==> config.mk <==
export PLATFORM = asap7
export DESIGN_NAME = jpeg_block_sequencer_flat
export DESIGN_NICKNAME = d
export VERILOG_FILES = /design/src/rtl/jpeg_block_sequencer_if.sv /design/src/rtl/jpeg_block_sequencer.sv /design/src/flat_wrapper.sv
export SDC_FILE = /design/constraint.sdc
export NUM_CORES = 1
export LEC_CHECK = 0
export ABC_AREA = 1
export BUFFER_PORTS_ARGS = -buffer_cell BUFx2_ASAP7_75t_R
export CORE_MARGIN = 1.2
export CORE_UTILIZATION = 33
export CORNER = WC
export CTS_BUF_LIST = BUFx4_ASAP7_75t_R
export CTS_CLUSTER_DIAMETER = 25
export DETAILED_ROUTE_END_ITERATION = 12
export GPL_ROUTABILITY_DRIVEN = 0
export PLACE_DENSITY = 0.52
export SYNTH_ARGS = -nofsm -noshare
export SYNTH_HDL_FRONTEND = slang
export SYNTH_SLANG_ARGS = --single-unit
==> constraint.sdc <==
# times in ps, capacitances in fF
create_clock -name clk -period 510 [get_ports clk]
set_input_delay 76.5 -clock clk [delete_from_list [all_inputs] [get_ports clk]]
set_output_delay 76.5 -clock clk [all_outputs]
set_load 2 [all_outputs]
==> src/rtl/jpeg_block_sequencer_if.sv <==
// Control and BRAM-read bus of the JPEG 8x8 block sequencer.
// The master side is the top-level control; the slave side is the sequencer.
interface jpeg_block_sequencer_if #(
    parameter int unsigned BLK_W = 8
);
    logic             start;
    logic [BLK_W-1:0] num_blocks;
    logic             stall;
    logic             busy;
    logic             done;
    logic             rd_en;
    logic [5:0]       addr_input;
    logic [5:0]       addr_quant;
    logic             sample_valid;
    logic [5:0]       sample_idx;
    logic [BLK_W-1:0] block_idx;

    modport master (
        output start, num_blocks, stall,
        input  busy, done, rd_en, addr_input, addr_quant,
        input  sample_valid, sample_idx, block_idx
    );

    modport slave (
        input  start, num_blocks, stall,
        output busy, done, rd_en, addr_input, addr_quant,
        output sample_valid, sample_idx, block_idx
    );
endinterface

==> src/rtl/jpeg_block_sequencer.sv <==
// Walks the input-sample and quant-table BRAMs for N 64-sample blocks and tags
// every returning sample with its index and block number after BRAM_LAT cycles.
module jpeg_block_sequencer #(
    parameter int unsigned BRAM_LAT   = 2,
    parameter logic [5:0]  QUANT_BASE = 6'd47,
    parameter int unsigned BLK_W      = 8
) (
    input logic                   clk,
    input logic                   rst,
    input logic                   ce,
    jpeg_block_sequencer_if.slave bus
);

    localparam logic [1:0] StIdle  = 2'd0;
    localparam logic [1:0] StRun   = 2'd1;
    localparam logic [1:0] StFlush = 2'd2;
    localparam logic [1:0] StDone  = 2'd3;

    localparam int unsigned FlushW = (BRAM_LAT > 1) ? $clog2(BRAM_LAT) : 1;
    localparam logic [FlushW-1:0] FlushLast = FlushW'(BRAM_LAT - 1);

    logic [1:0]        state_q, state_d;
    logic [5:0]        addr_q, addr_d;
    logic [BLK_W-1:0]  blk_q, blk_d;
    logic [BLK_W-1:0]  nblk_q, nblk_d;
    logic [FlushW-1:0] flush_q, flush_d;
    logic              rd_en;
    logic              last_blk;

    // Latency pipe: stage 0 holds the read issued last cycle, the tail is the output.
    logic             pipe_v_q   [BRAM_LAT];
    logic [5:0]       pipe_idx_q [BRAM_LAT];
    logic [BLK_W-1:0] pipe_blk_q [BRAM_LAT];

    assign rd_en    = (state_q == StRun) && ce && !bus.stall;
    assign last_blk = (blk_q == nblk_q - BLK_W'(1));

    always_comb begin
        state_d = state_q;
        addr_d  = addr_q;
        blk_d   = blk_q;
        nblk_d  = nblk_q;
        flush_d = flush_q;
        case (state_q)
            StIdle: begin
                if (bus.start) begin
                    nblk_d  = bus.num_blocks;
                    blk_d   = '0;
                    addr_d  = '0;
                    state_d = (bus.num_blocks == '0) ? StDone : StRun;
                end
            end
            StRun: begin
                if (!bus.stall) begin
                    addr_d = addr_q + 6'd1;
                    if (addr_q == 6'd63) begin
                        if (last_blk) begin
                            state_d = StFlush;
                            flush_d = '0;
                        end else begin
                            blk_d = blk_q + BLK_W'(1);
                        end
                    end
                end
            end
            StFlush: begin
                if (flush_q == FlushLast) begin
                    state_d = StDone;
                end else begin
                    flush_d = flush_q + FlushW'(1);
                end
            end
            StDone: begin
                state_d = StIdle;
                addr_d  = '0;
                blk_d   = '0;
            end
            default: state_d = StIdle;
        endcase
    end

    // Next-state logic ignores ce; the whole register set simply holds when ce=0.
    always_ff @(posedge clk) begin
        if (!rst) begin
            state_q <= StIdle;
            addr_q  <= '0;
            blk_q   <= '0;
            nblk_q  <= '0;
            flush_q <= '0;
            for (int i = 0; i < BRAM_LAT; i++) begin
                pipe_v_q[i]   <= 1'b0;
                pipe_idx_q[i] <= '0;
                pipe_blk_q[i] <= '0;
            end
        end else if (ce) begin
            state_q       <= state_d;
            addr_q        <= addr_d;
            blk_q         <= blk_d;
            nblk_q        <= nblk_d;
            flush_q       <= flush_d;
            pipe_v_q[0]   <= rd_en;
            pipe_idx_q[0] <= addr_q;
            pipe_blk_q[0] <= blk_q;
            for (int i = 1; i < BRAM_LAT; i++) begin
                pipe_v_q[i]   <= pipe_v_q[i-1];
                pipe_idx_q[i] <= pipe_idx_q[i-1];
                pipe_blk_q[i] <= pipe_blk_q[i-1];
            end
        end
    end

    assign bus.busy         = (state_q != StIdle);
    assign bus.done         = (state_q == StDone) && ce;
    assign bus.rd_en        = rd_en;
    assign bus.addr_input   = addr_q;
    assign bus.addr_quant   = QUANT_BASE + addr_q;
    assign bus.sample_valid = pipe_v_q[BRAM_LAT-1] && ce;
    assign bus.sample_idx   = pipe_idx_q[BRAM_LAT-1];
    assign bus.block_idx    = pipe_blk_q[BRAM_LAT-1];

endmodule
==> src/flat_wrapper.sv <==
// flat-port wrapper written by rule: the top's interface ports become plain ports
module jpeg_block_sequencer_flat 
#(
    parameter int unsigned BRAM_LAT   = 2,
    parameter logic [5:0]  QUANT_BASE = 6'd47,
    parameter int unsigned BLK_W      = 8
)
  (clk, rst, ce, bus_start, bus_num_blocks, bus_stall, bus_busy, bus_done, bus_rd_en, bus_addr_input, bus_addr_quant, bus_sample_valid, bus_sample_idx, bus_block_idx);
  jpeg_block_sequencer_if #(.BLK_W(BLK_W)) bus_i ();
  input logic clk;
  input logic rst;
  input logic ce;
  input wire logic [$bits(bus_i.start)-1:0] bus_start;
  input wire logic [$bits(bus_i.num_blocks)-1:0] bus_num_blocks;
  input wire logic [$bits(bus_i.stall)-1:0] bus_stall;
  output wire logic [$bits(bus_i.busy)-1:0] bus_busy;
  output wire logic [$bits(bus_i.done)-1:0] bus_done;
  output wire logic [$bits(bus_i.rd_en)-1:0] bus_rd_en;
  output wire logic [$bits(bus_i.addr_input)-1:0] bus_addr_input;
  output wire logic [$bits(bus_i.addr_quant)-1:0] bus_addr_quant;
  output wire logic [$bits(bus_i.sample_valid)-1:0] bus_sample_valid;
  output wire logic [$bits(bus_i.sample_idx)-1:0] bus_sample_idx;
  output wire logic [$bits(bus_i.block_idx)-1:0] bus_block_idx;
  assign bus_i.start = bus_start;
  assign bus_i.num_blocks = bus_num_blocks;
  assign bus_i.stall = bus_stall;
  assign bus_busy = bus_i.busy;
  assign bus_done = bus_i.done;
  assign bus_rd_en = bus_i.rd_en;
  assign bus_addr_input = bus_i.addr_input;
  assign bus_addr_quant = bus_i.addr_quant;
  assign bus_sample_valid = bus_i.sample_valid;
  assign bus_sample_idx = bus_i.sample_idx;
  assign bus_block_idx = bus_i.block_idx;
  jpeg_block_sequencer #(.BRAM_LAT(BRAM_LAT), .QUANT_BASE(QUANT_BASE), .BLK_W(BLK_W)) u_core (.clk(clk), .rst(rst), .ce(ce), .bus(bus_i));
endmodule
==> results of run 1 <==
-- worst paths after layout --
| kind | startpoint | slack [ps] | endpoint | depth (start not counted) |
|---|---|---|---|---|
| max | u_core.nblk_q[1]$_SDFFE_PN0P_ | 26 | u_core.blk_q[5]$_SDFFE_PN0P_ | 13 |
| min | rst | 39 | u_core.bus.addr_input[5]$_SDFFE_PN0P_ | 2 |
| max reg2reg | u_core.nblk_q[1]$_SDFFE_PN0P_ | 26 | u_core.blk_q[5]$_SDFFE_PN0P_ | 13 |
| min reg2reg | u_core.pipe_idx_q[0][4]$_SDFFCE_PN0P_ | 94 | u_core.pipe_idx_q[0][4]$_SDFFCE_PN0P_ | 2 |
-- power by group through the flow --
| stage | Clock [mW] | Combinational [mW] | Sequential, mW |
|---|---|---|---|
| 4_1_cts | 0.0535 | 0.0556 | 0.106 |
| 5_1_grt | 0.0563 | 0.0589 | 0.106 |
| 3_3_place_gp | 0 | 0.0551 | 0.111 |
| 2_1_floorplan | 0 | 0.0501 | 0.110 |
| 6_report | 0.0524 | 0.0555 | 0.106 |
| 3_5_place_dp | 0 | 0.0553 | 0.111 |
-- cell families (layout without fill, tap and decap cells) --
kind of cell | count (synthesis) | after routing | share of synthesized area
flip-flops | 55 | 55 | 0.3460
buffers and inverters | 113 | 137 | 0.1412
AO/OA/AOI/OAI | 91 | 91 | 0.2318
XOR/XNOR | 13 | 13 | 0.04498
AND/OR/NAND/NOR | 106 | 106 | 0.2359
-- synth_stat cells --
cell type / count / area [um^2]
INVx1: 70 / 3.062
DFFHQNx1: 55 / 16.04
BUFx2: 35 / 2.552
NAND2x1: 30 / 2.624
AO22x1: 29 / 3.805
NOR2x1: 24 / 2.100
OAI21x1: 21 / 2.449
AOI21x1: 20 / 2.333
AND2x2: 12 / 1.050
XOR2x2: 11 / 1.764
AND3x1: 10 / 0.8748
AO21x1: 9 / 0.7873
OA211x2: 9 / 1.050
NOR2x2: 7 / 1.021
NAND2x2: 6 / 0.8748
NAND3x1: 5 / 0.8019
INVx2: 4 / 0.2333
BUFx6f: 3 / 0.4374
NOR3x1: 3 / 0.4811
OA21x2: 2 / 0.2041
OR2x2: 2 / 0.1750
OR3x1: 2 / 0.1750
OR4x1: 2 / 0.2041
XNOR2x2: 2 / 0.3208
AND2x4: 1 / 0.1458
AO32x1: 1 / 0.1166
BUFx12f: 1 / 0.2624
NAND3x2: 1 / 0.2916
OR5x1: 1 / 0.1166
-- what timing repair did --
action,CTS,global route
gates cloned,0,0
setup endpoints to repair,2,8
hold buffers,0,0
gates resized for setup,0,0
hold endpoints to repair,0,0
setup buffers,1,2
-- sequential cells by signal (all words and copies together), names as in the netlist --
signal / count
u_core.blk_q: 8
u_core.bus.addr_input: 6
u_core.flush_q: 1
u_core.nblk_q: 8
u_core.pipe_blk_q: 16
u_core.pipe_idx_q: 12
u_core.pipe_v_q: 2
u_core.state_q: 2
-- stage by stage --
step / instances / total power, mW / hold slack [ps] / setup WS [ps] / util
detailed placement: 477 / 0.1659 / 94.83 / 8.423 / 0.3614
global placement: 477 / 0.1657 / 93.16 / 14.21 / 0.3614
finish: 488 / 0.2136 / 38.56 / 26.19 / 0.3692
CTS: 486 / 0.2152 / 36.96 / 0.3975 / 0.3680
floorplan: 378 / 0.1604 / 92.12 / 25.06 / -
global route: 488 / 0.2211 / 36.47 / 3.118 / 0.3692
-- layout make-up --
type | instances | area share
inverter | 74 | 0.06530
multi-input combinational | 210 | 0.4710
timing repair buffer | 55 | 0.08003
clock inverter | 2 | 0.004045
sequential | 55 | 0.3178
tap | 86 | 0.04970
clock buffer | 6 | 0.01214
-- metal layers --
layer	routed length (um)	part of all wire	GRT usage
M2	365	0.49	0.1150
M3	317	0.43	0.08076
M4	38	0.051	0.01637
M5	18	0.024	0.01192
M6	0	0	0
M7	0	0	0
==> flow_summary.yaml, run 1 <==
worst_setup_path:
  crit_slowest_cell: "DFFHQNx1"
  cp_slowest_stage_delay_ps: 88
  crit_required_ps: 575
  cp_num_buf_inv: 2
  crit_path_end_kind: "flip-flop"
  crit_family: "simple AND/OR/NAND/NOR gates"
  critPathKind: "reg2reg"
  cp_max_fo: 8
  startpoint_type: "flip-flop"
  path_cells: "BUFx2 > NAND2x2 > NOR2x2 > NAND2x1 > AOI21x1 > NOR2x1 > NAND2x1 > NOR2x2 > NAND2x2 > NOR2x2 > BUFx2 > OAI21x1 > AOI21x1"
  cp_common_cell: "NOR2x2"
  arrival_ps: 548
clocking:
  cts_inserted_buffers: 5
  clock_path_buffers: 2
  cts_tree: "done"
  cts_sinks: 55
  clk_latency_ps: 88
  htree_num_levels: 2
  root_buffer: "BUFx4"
  clkTransAtPathRegs_ps: 46
finish:
  seqCellArea_um2: 16.04
  multi_input_area_um2: 23.77
  drive_above_1_share: 0.2985
  final_common_cell: "INVx1"
  syn_to_final_growth_pct: 8.870
  final_cell_mix: "70 x INVx1, 55 x DFFHQNx1, 53 x BUFx2"
  antenna_cells: 0
  fill_cells: 651
  fin_nets: 414
  final_area_um2: 50.46
floorplan:
  coreArea_um2: 136.7
  row_count: 43
  io_pins: 43
  die_x_um: 14.25
  fp.dieH_um: 14.25
  floorplan.die_area_um2: 203.1
  initial_utilization: 0.3391
grt:
  grt_max_degree: 31
  grt_pass1_wl_um: 1235
  grt_overflow: 0
  first_global_vias: 2648
  grtUsageTotal: 0.04585
sta:
  finalMaxSlewViolations: 0
  hold_viol: 0
  final.setup_skew_ps: 6.531
  setup_tns_ps: 0
  rsz0062_at_grt: "false"
  tightest_slew_ps: 240.4
  period_needed_ps: 483.8
  setup_viol: 0
  worst_slew_margin_rel: 0.2489
  max_freq_mhz: 2067
  min_period_over_period: 0.9486
yosys:
  netlist_instances: 378
  avgSynthCellArea_um2: 0.1226
  yosys_register_bits: 55
  ys_types: 29
  yosysWarnings: 1
  yosysSeqAreaShare: 0.3460
  syn_nets: 391
  synth_area_um2: 46.35
routing:
  avgRoutedWirePerCell_um: 1.518
  via_per_inst: 5.799
  drt_wl_total_um: 741
  first_pass_iters: 2
  vias: 2830
  drc: 0
  antenna_left: 0
  first_iter_violations: 50
place:
  dpl-instance-area_um2: 49.40
  hpwlAfterDp_um: 592.9
  io_buffers: 42
worst_hold_path:
  hp-class: "in2reg"
power:
  intPower_mw: 0.1441
  p_leak_nw: 583.7
  ir_worst_vdd_uv: 1588
  power_frac_comb: 0.260
  p_per_area_nw_per_um2: 4233
  p_sw_frac: 0.3228
  seq_power_share: 0.495
  pwr-share-clk: 0.245
  power_switching_mw: 0.06896
run_status:
  status: "finished clean"
job:
  max_cap_violations: 0
Note: power is estimated with default switching activity, not from simulation.
==> run 2: changes to the inputs <==
CORE_UTILIZATION = 40   (was 33)
PLACE_DENSITY = 0.6   (was 0.52)
==> run 2 against run 1 <==
Effect of this change: combinational power grew 2%; global-route usage grew 0.59 points; sequential power is essentially flat; via count grew 1.4%; final area is essentially flat; register-to-register slack lost 8 ps; largest power group unchanged; non-clock buffer count grew 2; final cell count shrank 1.2%; first-iteration DRC count shrank 2.0%; maximum frequency shrank 1.6%; count of clock-buffer cells in the layout is the same.
==> flow_summary.yaml, run 2 (same netlist as run 1, synthesis figures left out) <==
clocking:
  htree_num_levels: 2
  clk_latency_ps: 86
  cts_hold_buffers: 0
  cts_inserted_buffers: 5
  root_buffer: "BUFx4"
  cts_tree: "done"
  cts_sinks: 55
  clock_path_buffers: 2
  clkTransAtPathRegs_ps: 47
worst_setup_path:
  critPathKind: "reg2reg"
  critPathCapture: "u_core.blk_q[6]$_SDFFE_PN0P_"
  cp_max_fo: 8
  r2r_start: "u_core.nblk_q[2]$_SDFFE_PN0P_"
  crit_required_ps: 574
  r2r_end: "u_core.blk_q[6]$_SDFFE_PN0P_"
  crit_path_start: "u_core.nblk_q[2]$_SDFFE_PN0P_"
  startpoint_type: "flip-flop"
  r2r_cells: 10
  crit_path_end_kind: "flip-flop"
  reg2reg_slack_ps: 18
  arrival_ps: 556
routing:
  avgRoutedWirePerCell_um: 1.519
  first_pass_iters: 3
  drc: 0
  wl_m2_um: 340
  drt_wl_total_um: 732
  first_iter_violations: 49
  antenna_left: 0
  via_per_inst: 5.956
  dr_wl_m3_um: 330
  vias: 2871
  dr_wl_m4_um: 45
place:
  hpwlAfterDp_um: 586.1
  io_buffers: 42
  dpl-instance-area_um2: 49.16
power:
  fin_total_pwr_mw: 0.2142
  p_per_area_nw_per_um2: 4244
  ir_worst_vdd_uv: 2125
  p_leak_nw: 589.7
  p_sw_frac: 0.3200
  power_frac_comb: 0.264
  power_switching_mw: 0.06854
  pwr-share-clk: 0.241
  seq_power_share: 0.494
  intPower_mw: 0.1451
finish:
  drive_above_1_share: 0.3045
  syn_to_final_growth_pct: 8.902
  final_common_cell: "INVx1"
  largest_reg_flops: 16
  fin_nets: 416
  top_regs: "u_core.pipe_blk_q x16, u_core.pipe_idx_q x12"
  fill_cells: 563
  utilization: 0.4483
  final_cell_mix: "69 x INVx1, 55 x DFFHQNx1, 53 x BUFx2"
  top_register: "u_core.pipe_blk_q"
  antenna_cells: 0
  seqCellArea_um2: 16.04
  multi_input_area_um2: 23.77
  final_area_um2: 50.48
sta:
  max_freq_mhz: 2034
  min_period_over_period: 0.9642
  hold_viol: 0
  final.setup_skew_ps: 5.936
  finalMaxSlewViolations: 0
  period_needed_ps: 491.7
  setup_tns_ps: 0
  worst_slew_margin_rel: 0.2527
  setup_viol: 0
  tightest_slew_ps: 239.2
worst_hold_path:
  hp-class: "in2reg"
  holdPathStages: 3
grt:
  grtUsageTotal: 0.05174
  grt_overflow: 0
  grt_max_degree: 31
  grt_pass1_wl_um: 1216
  first_global_vias: 2637
floorplan:
  initial_utilization: 0.4117
  fp.dieH_um: 13.16
  coreArea_um2: 112.6
  die_x_um: 13.16
  row_count: 39
  io_pins: 43
  floorplan.die_area_um2: 173.3
run_status:
  status: "finished clean"
job:
  max_cap_violations: 0
-- run 2: changes by cell type in the layout (fill, tap and decap cells not counted), sizes merged --
cell,change
BUF,+2
-- run 2: final cells by class --
class,count,area share
clock buffer,6,0.01213
clock inverter,2,0.004044
inverter,74,0.06557
multi-input combinational,210,0.4708
sequential,55,0.3177
tap,78,0.04506
timing repair buffer,57,0.08463
-- run 2: worst max-delay path, cell delays in order, from the launching register on --
cell and delay [ps]:
DFFHQNx1 121, NAND3x2 66, BUFx3 44, OAI21x1 18, XOR2x2 60, NOR2x2 20, NAND2x2 23, NOR2x2 23
NOR2x2 46, NAND2x1 24, AOI21x1 20
-- run 2: through the flow --
step | hold WS, ps | cells | setup WS [ps]
final | 37.56 | 482 | 18.28
after global routing | 34.62 | 482 | -0.4371
after CTS | 36.01 | 479 | 6.256
after detailed placement | 94.61 | 469 | 5.687
after global placement | 93.58 | 469 | 14.09
after floorplan | 92.12 | 378 | 25.06
-- run 2: power by group through the flow --
stage | clock network [mW] | registers (mW) | logic (mW)
after detailed placement | 0 | 0.111 | 0.0551
after global placement | 0 | 0.111 | 0.0549
after CTS | 0.0530 | 0.106 | 0.0558
final | 0.0517 | 0.106 | 0.0566
after floorplan | 0 | 0.110 | 0.0501
after global routing | 0.0557 | 0.106 | 0.0598
-- run 2: worst min-delay path by stage --
stage	to	from	slack (ps)
6_report	u_core.pipe_v_q[0][0]$_SDFFCE_PN0P_	bus_stall	38
5_1_grt	u_core.pipe_v_q[0][0]$_SDFFCE_PN0P_	bus_stall	35
4_1_cts	u_core.pipe_v_q[0][0]$_SDFFCE_PN0P_	bus_stall	36
3_5_place_dp	u_core.pipe_idx_q[0][0]$_SDFFCE_PN0P_	u_core.pipe_idx_q[0][0]$_SDFFCE_PN0P_	95
3_3_place_gp	u_core.pipe_v_q[0][0]$_SDFFCE_PN0P_	u_core.pipe_v_q[0][0]$_SDFFCE_PN0P_	94
2_1_floorplan	u_core.pipe_blk_q[0][0]$_SDFFCE_PN0P_	u_core.pipe_blk_q[0][0]$_SDFFCE_PN0P_	92
-- run 2: routing by layer --
layer | track usage | up-vias | share of wire
M1 | - | 1228 | -
M2 | 0.1285 | 1510 | 0.46
M3 | 0.09649 | 106 | 0.45
M4 | 0.01733 | 27 | 0.061
M5 | 0.009497 | 0 | 0.020
M6 | 0 | 0 | 0
M7 | 0 | - | 0
-- run 2: what timing repair did --
| item | CTS | global route |
|---|---|---|
| pin swaps | 0 | 3 |
| setup buffers | 2 | 3 |
| setup endpoints to repair | 5 | 8 |
| resized for setup | 0 | 2 |
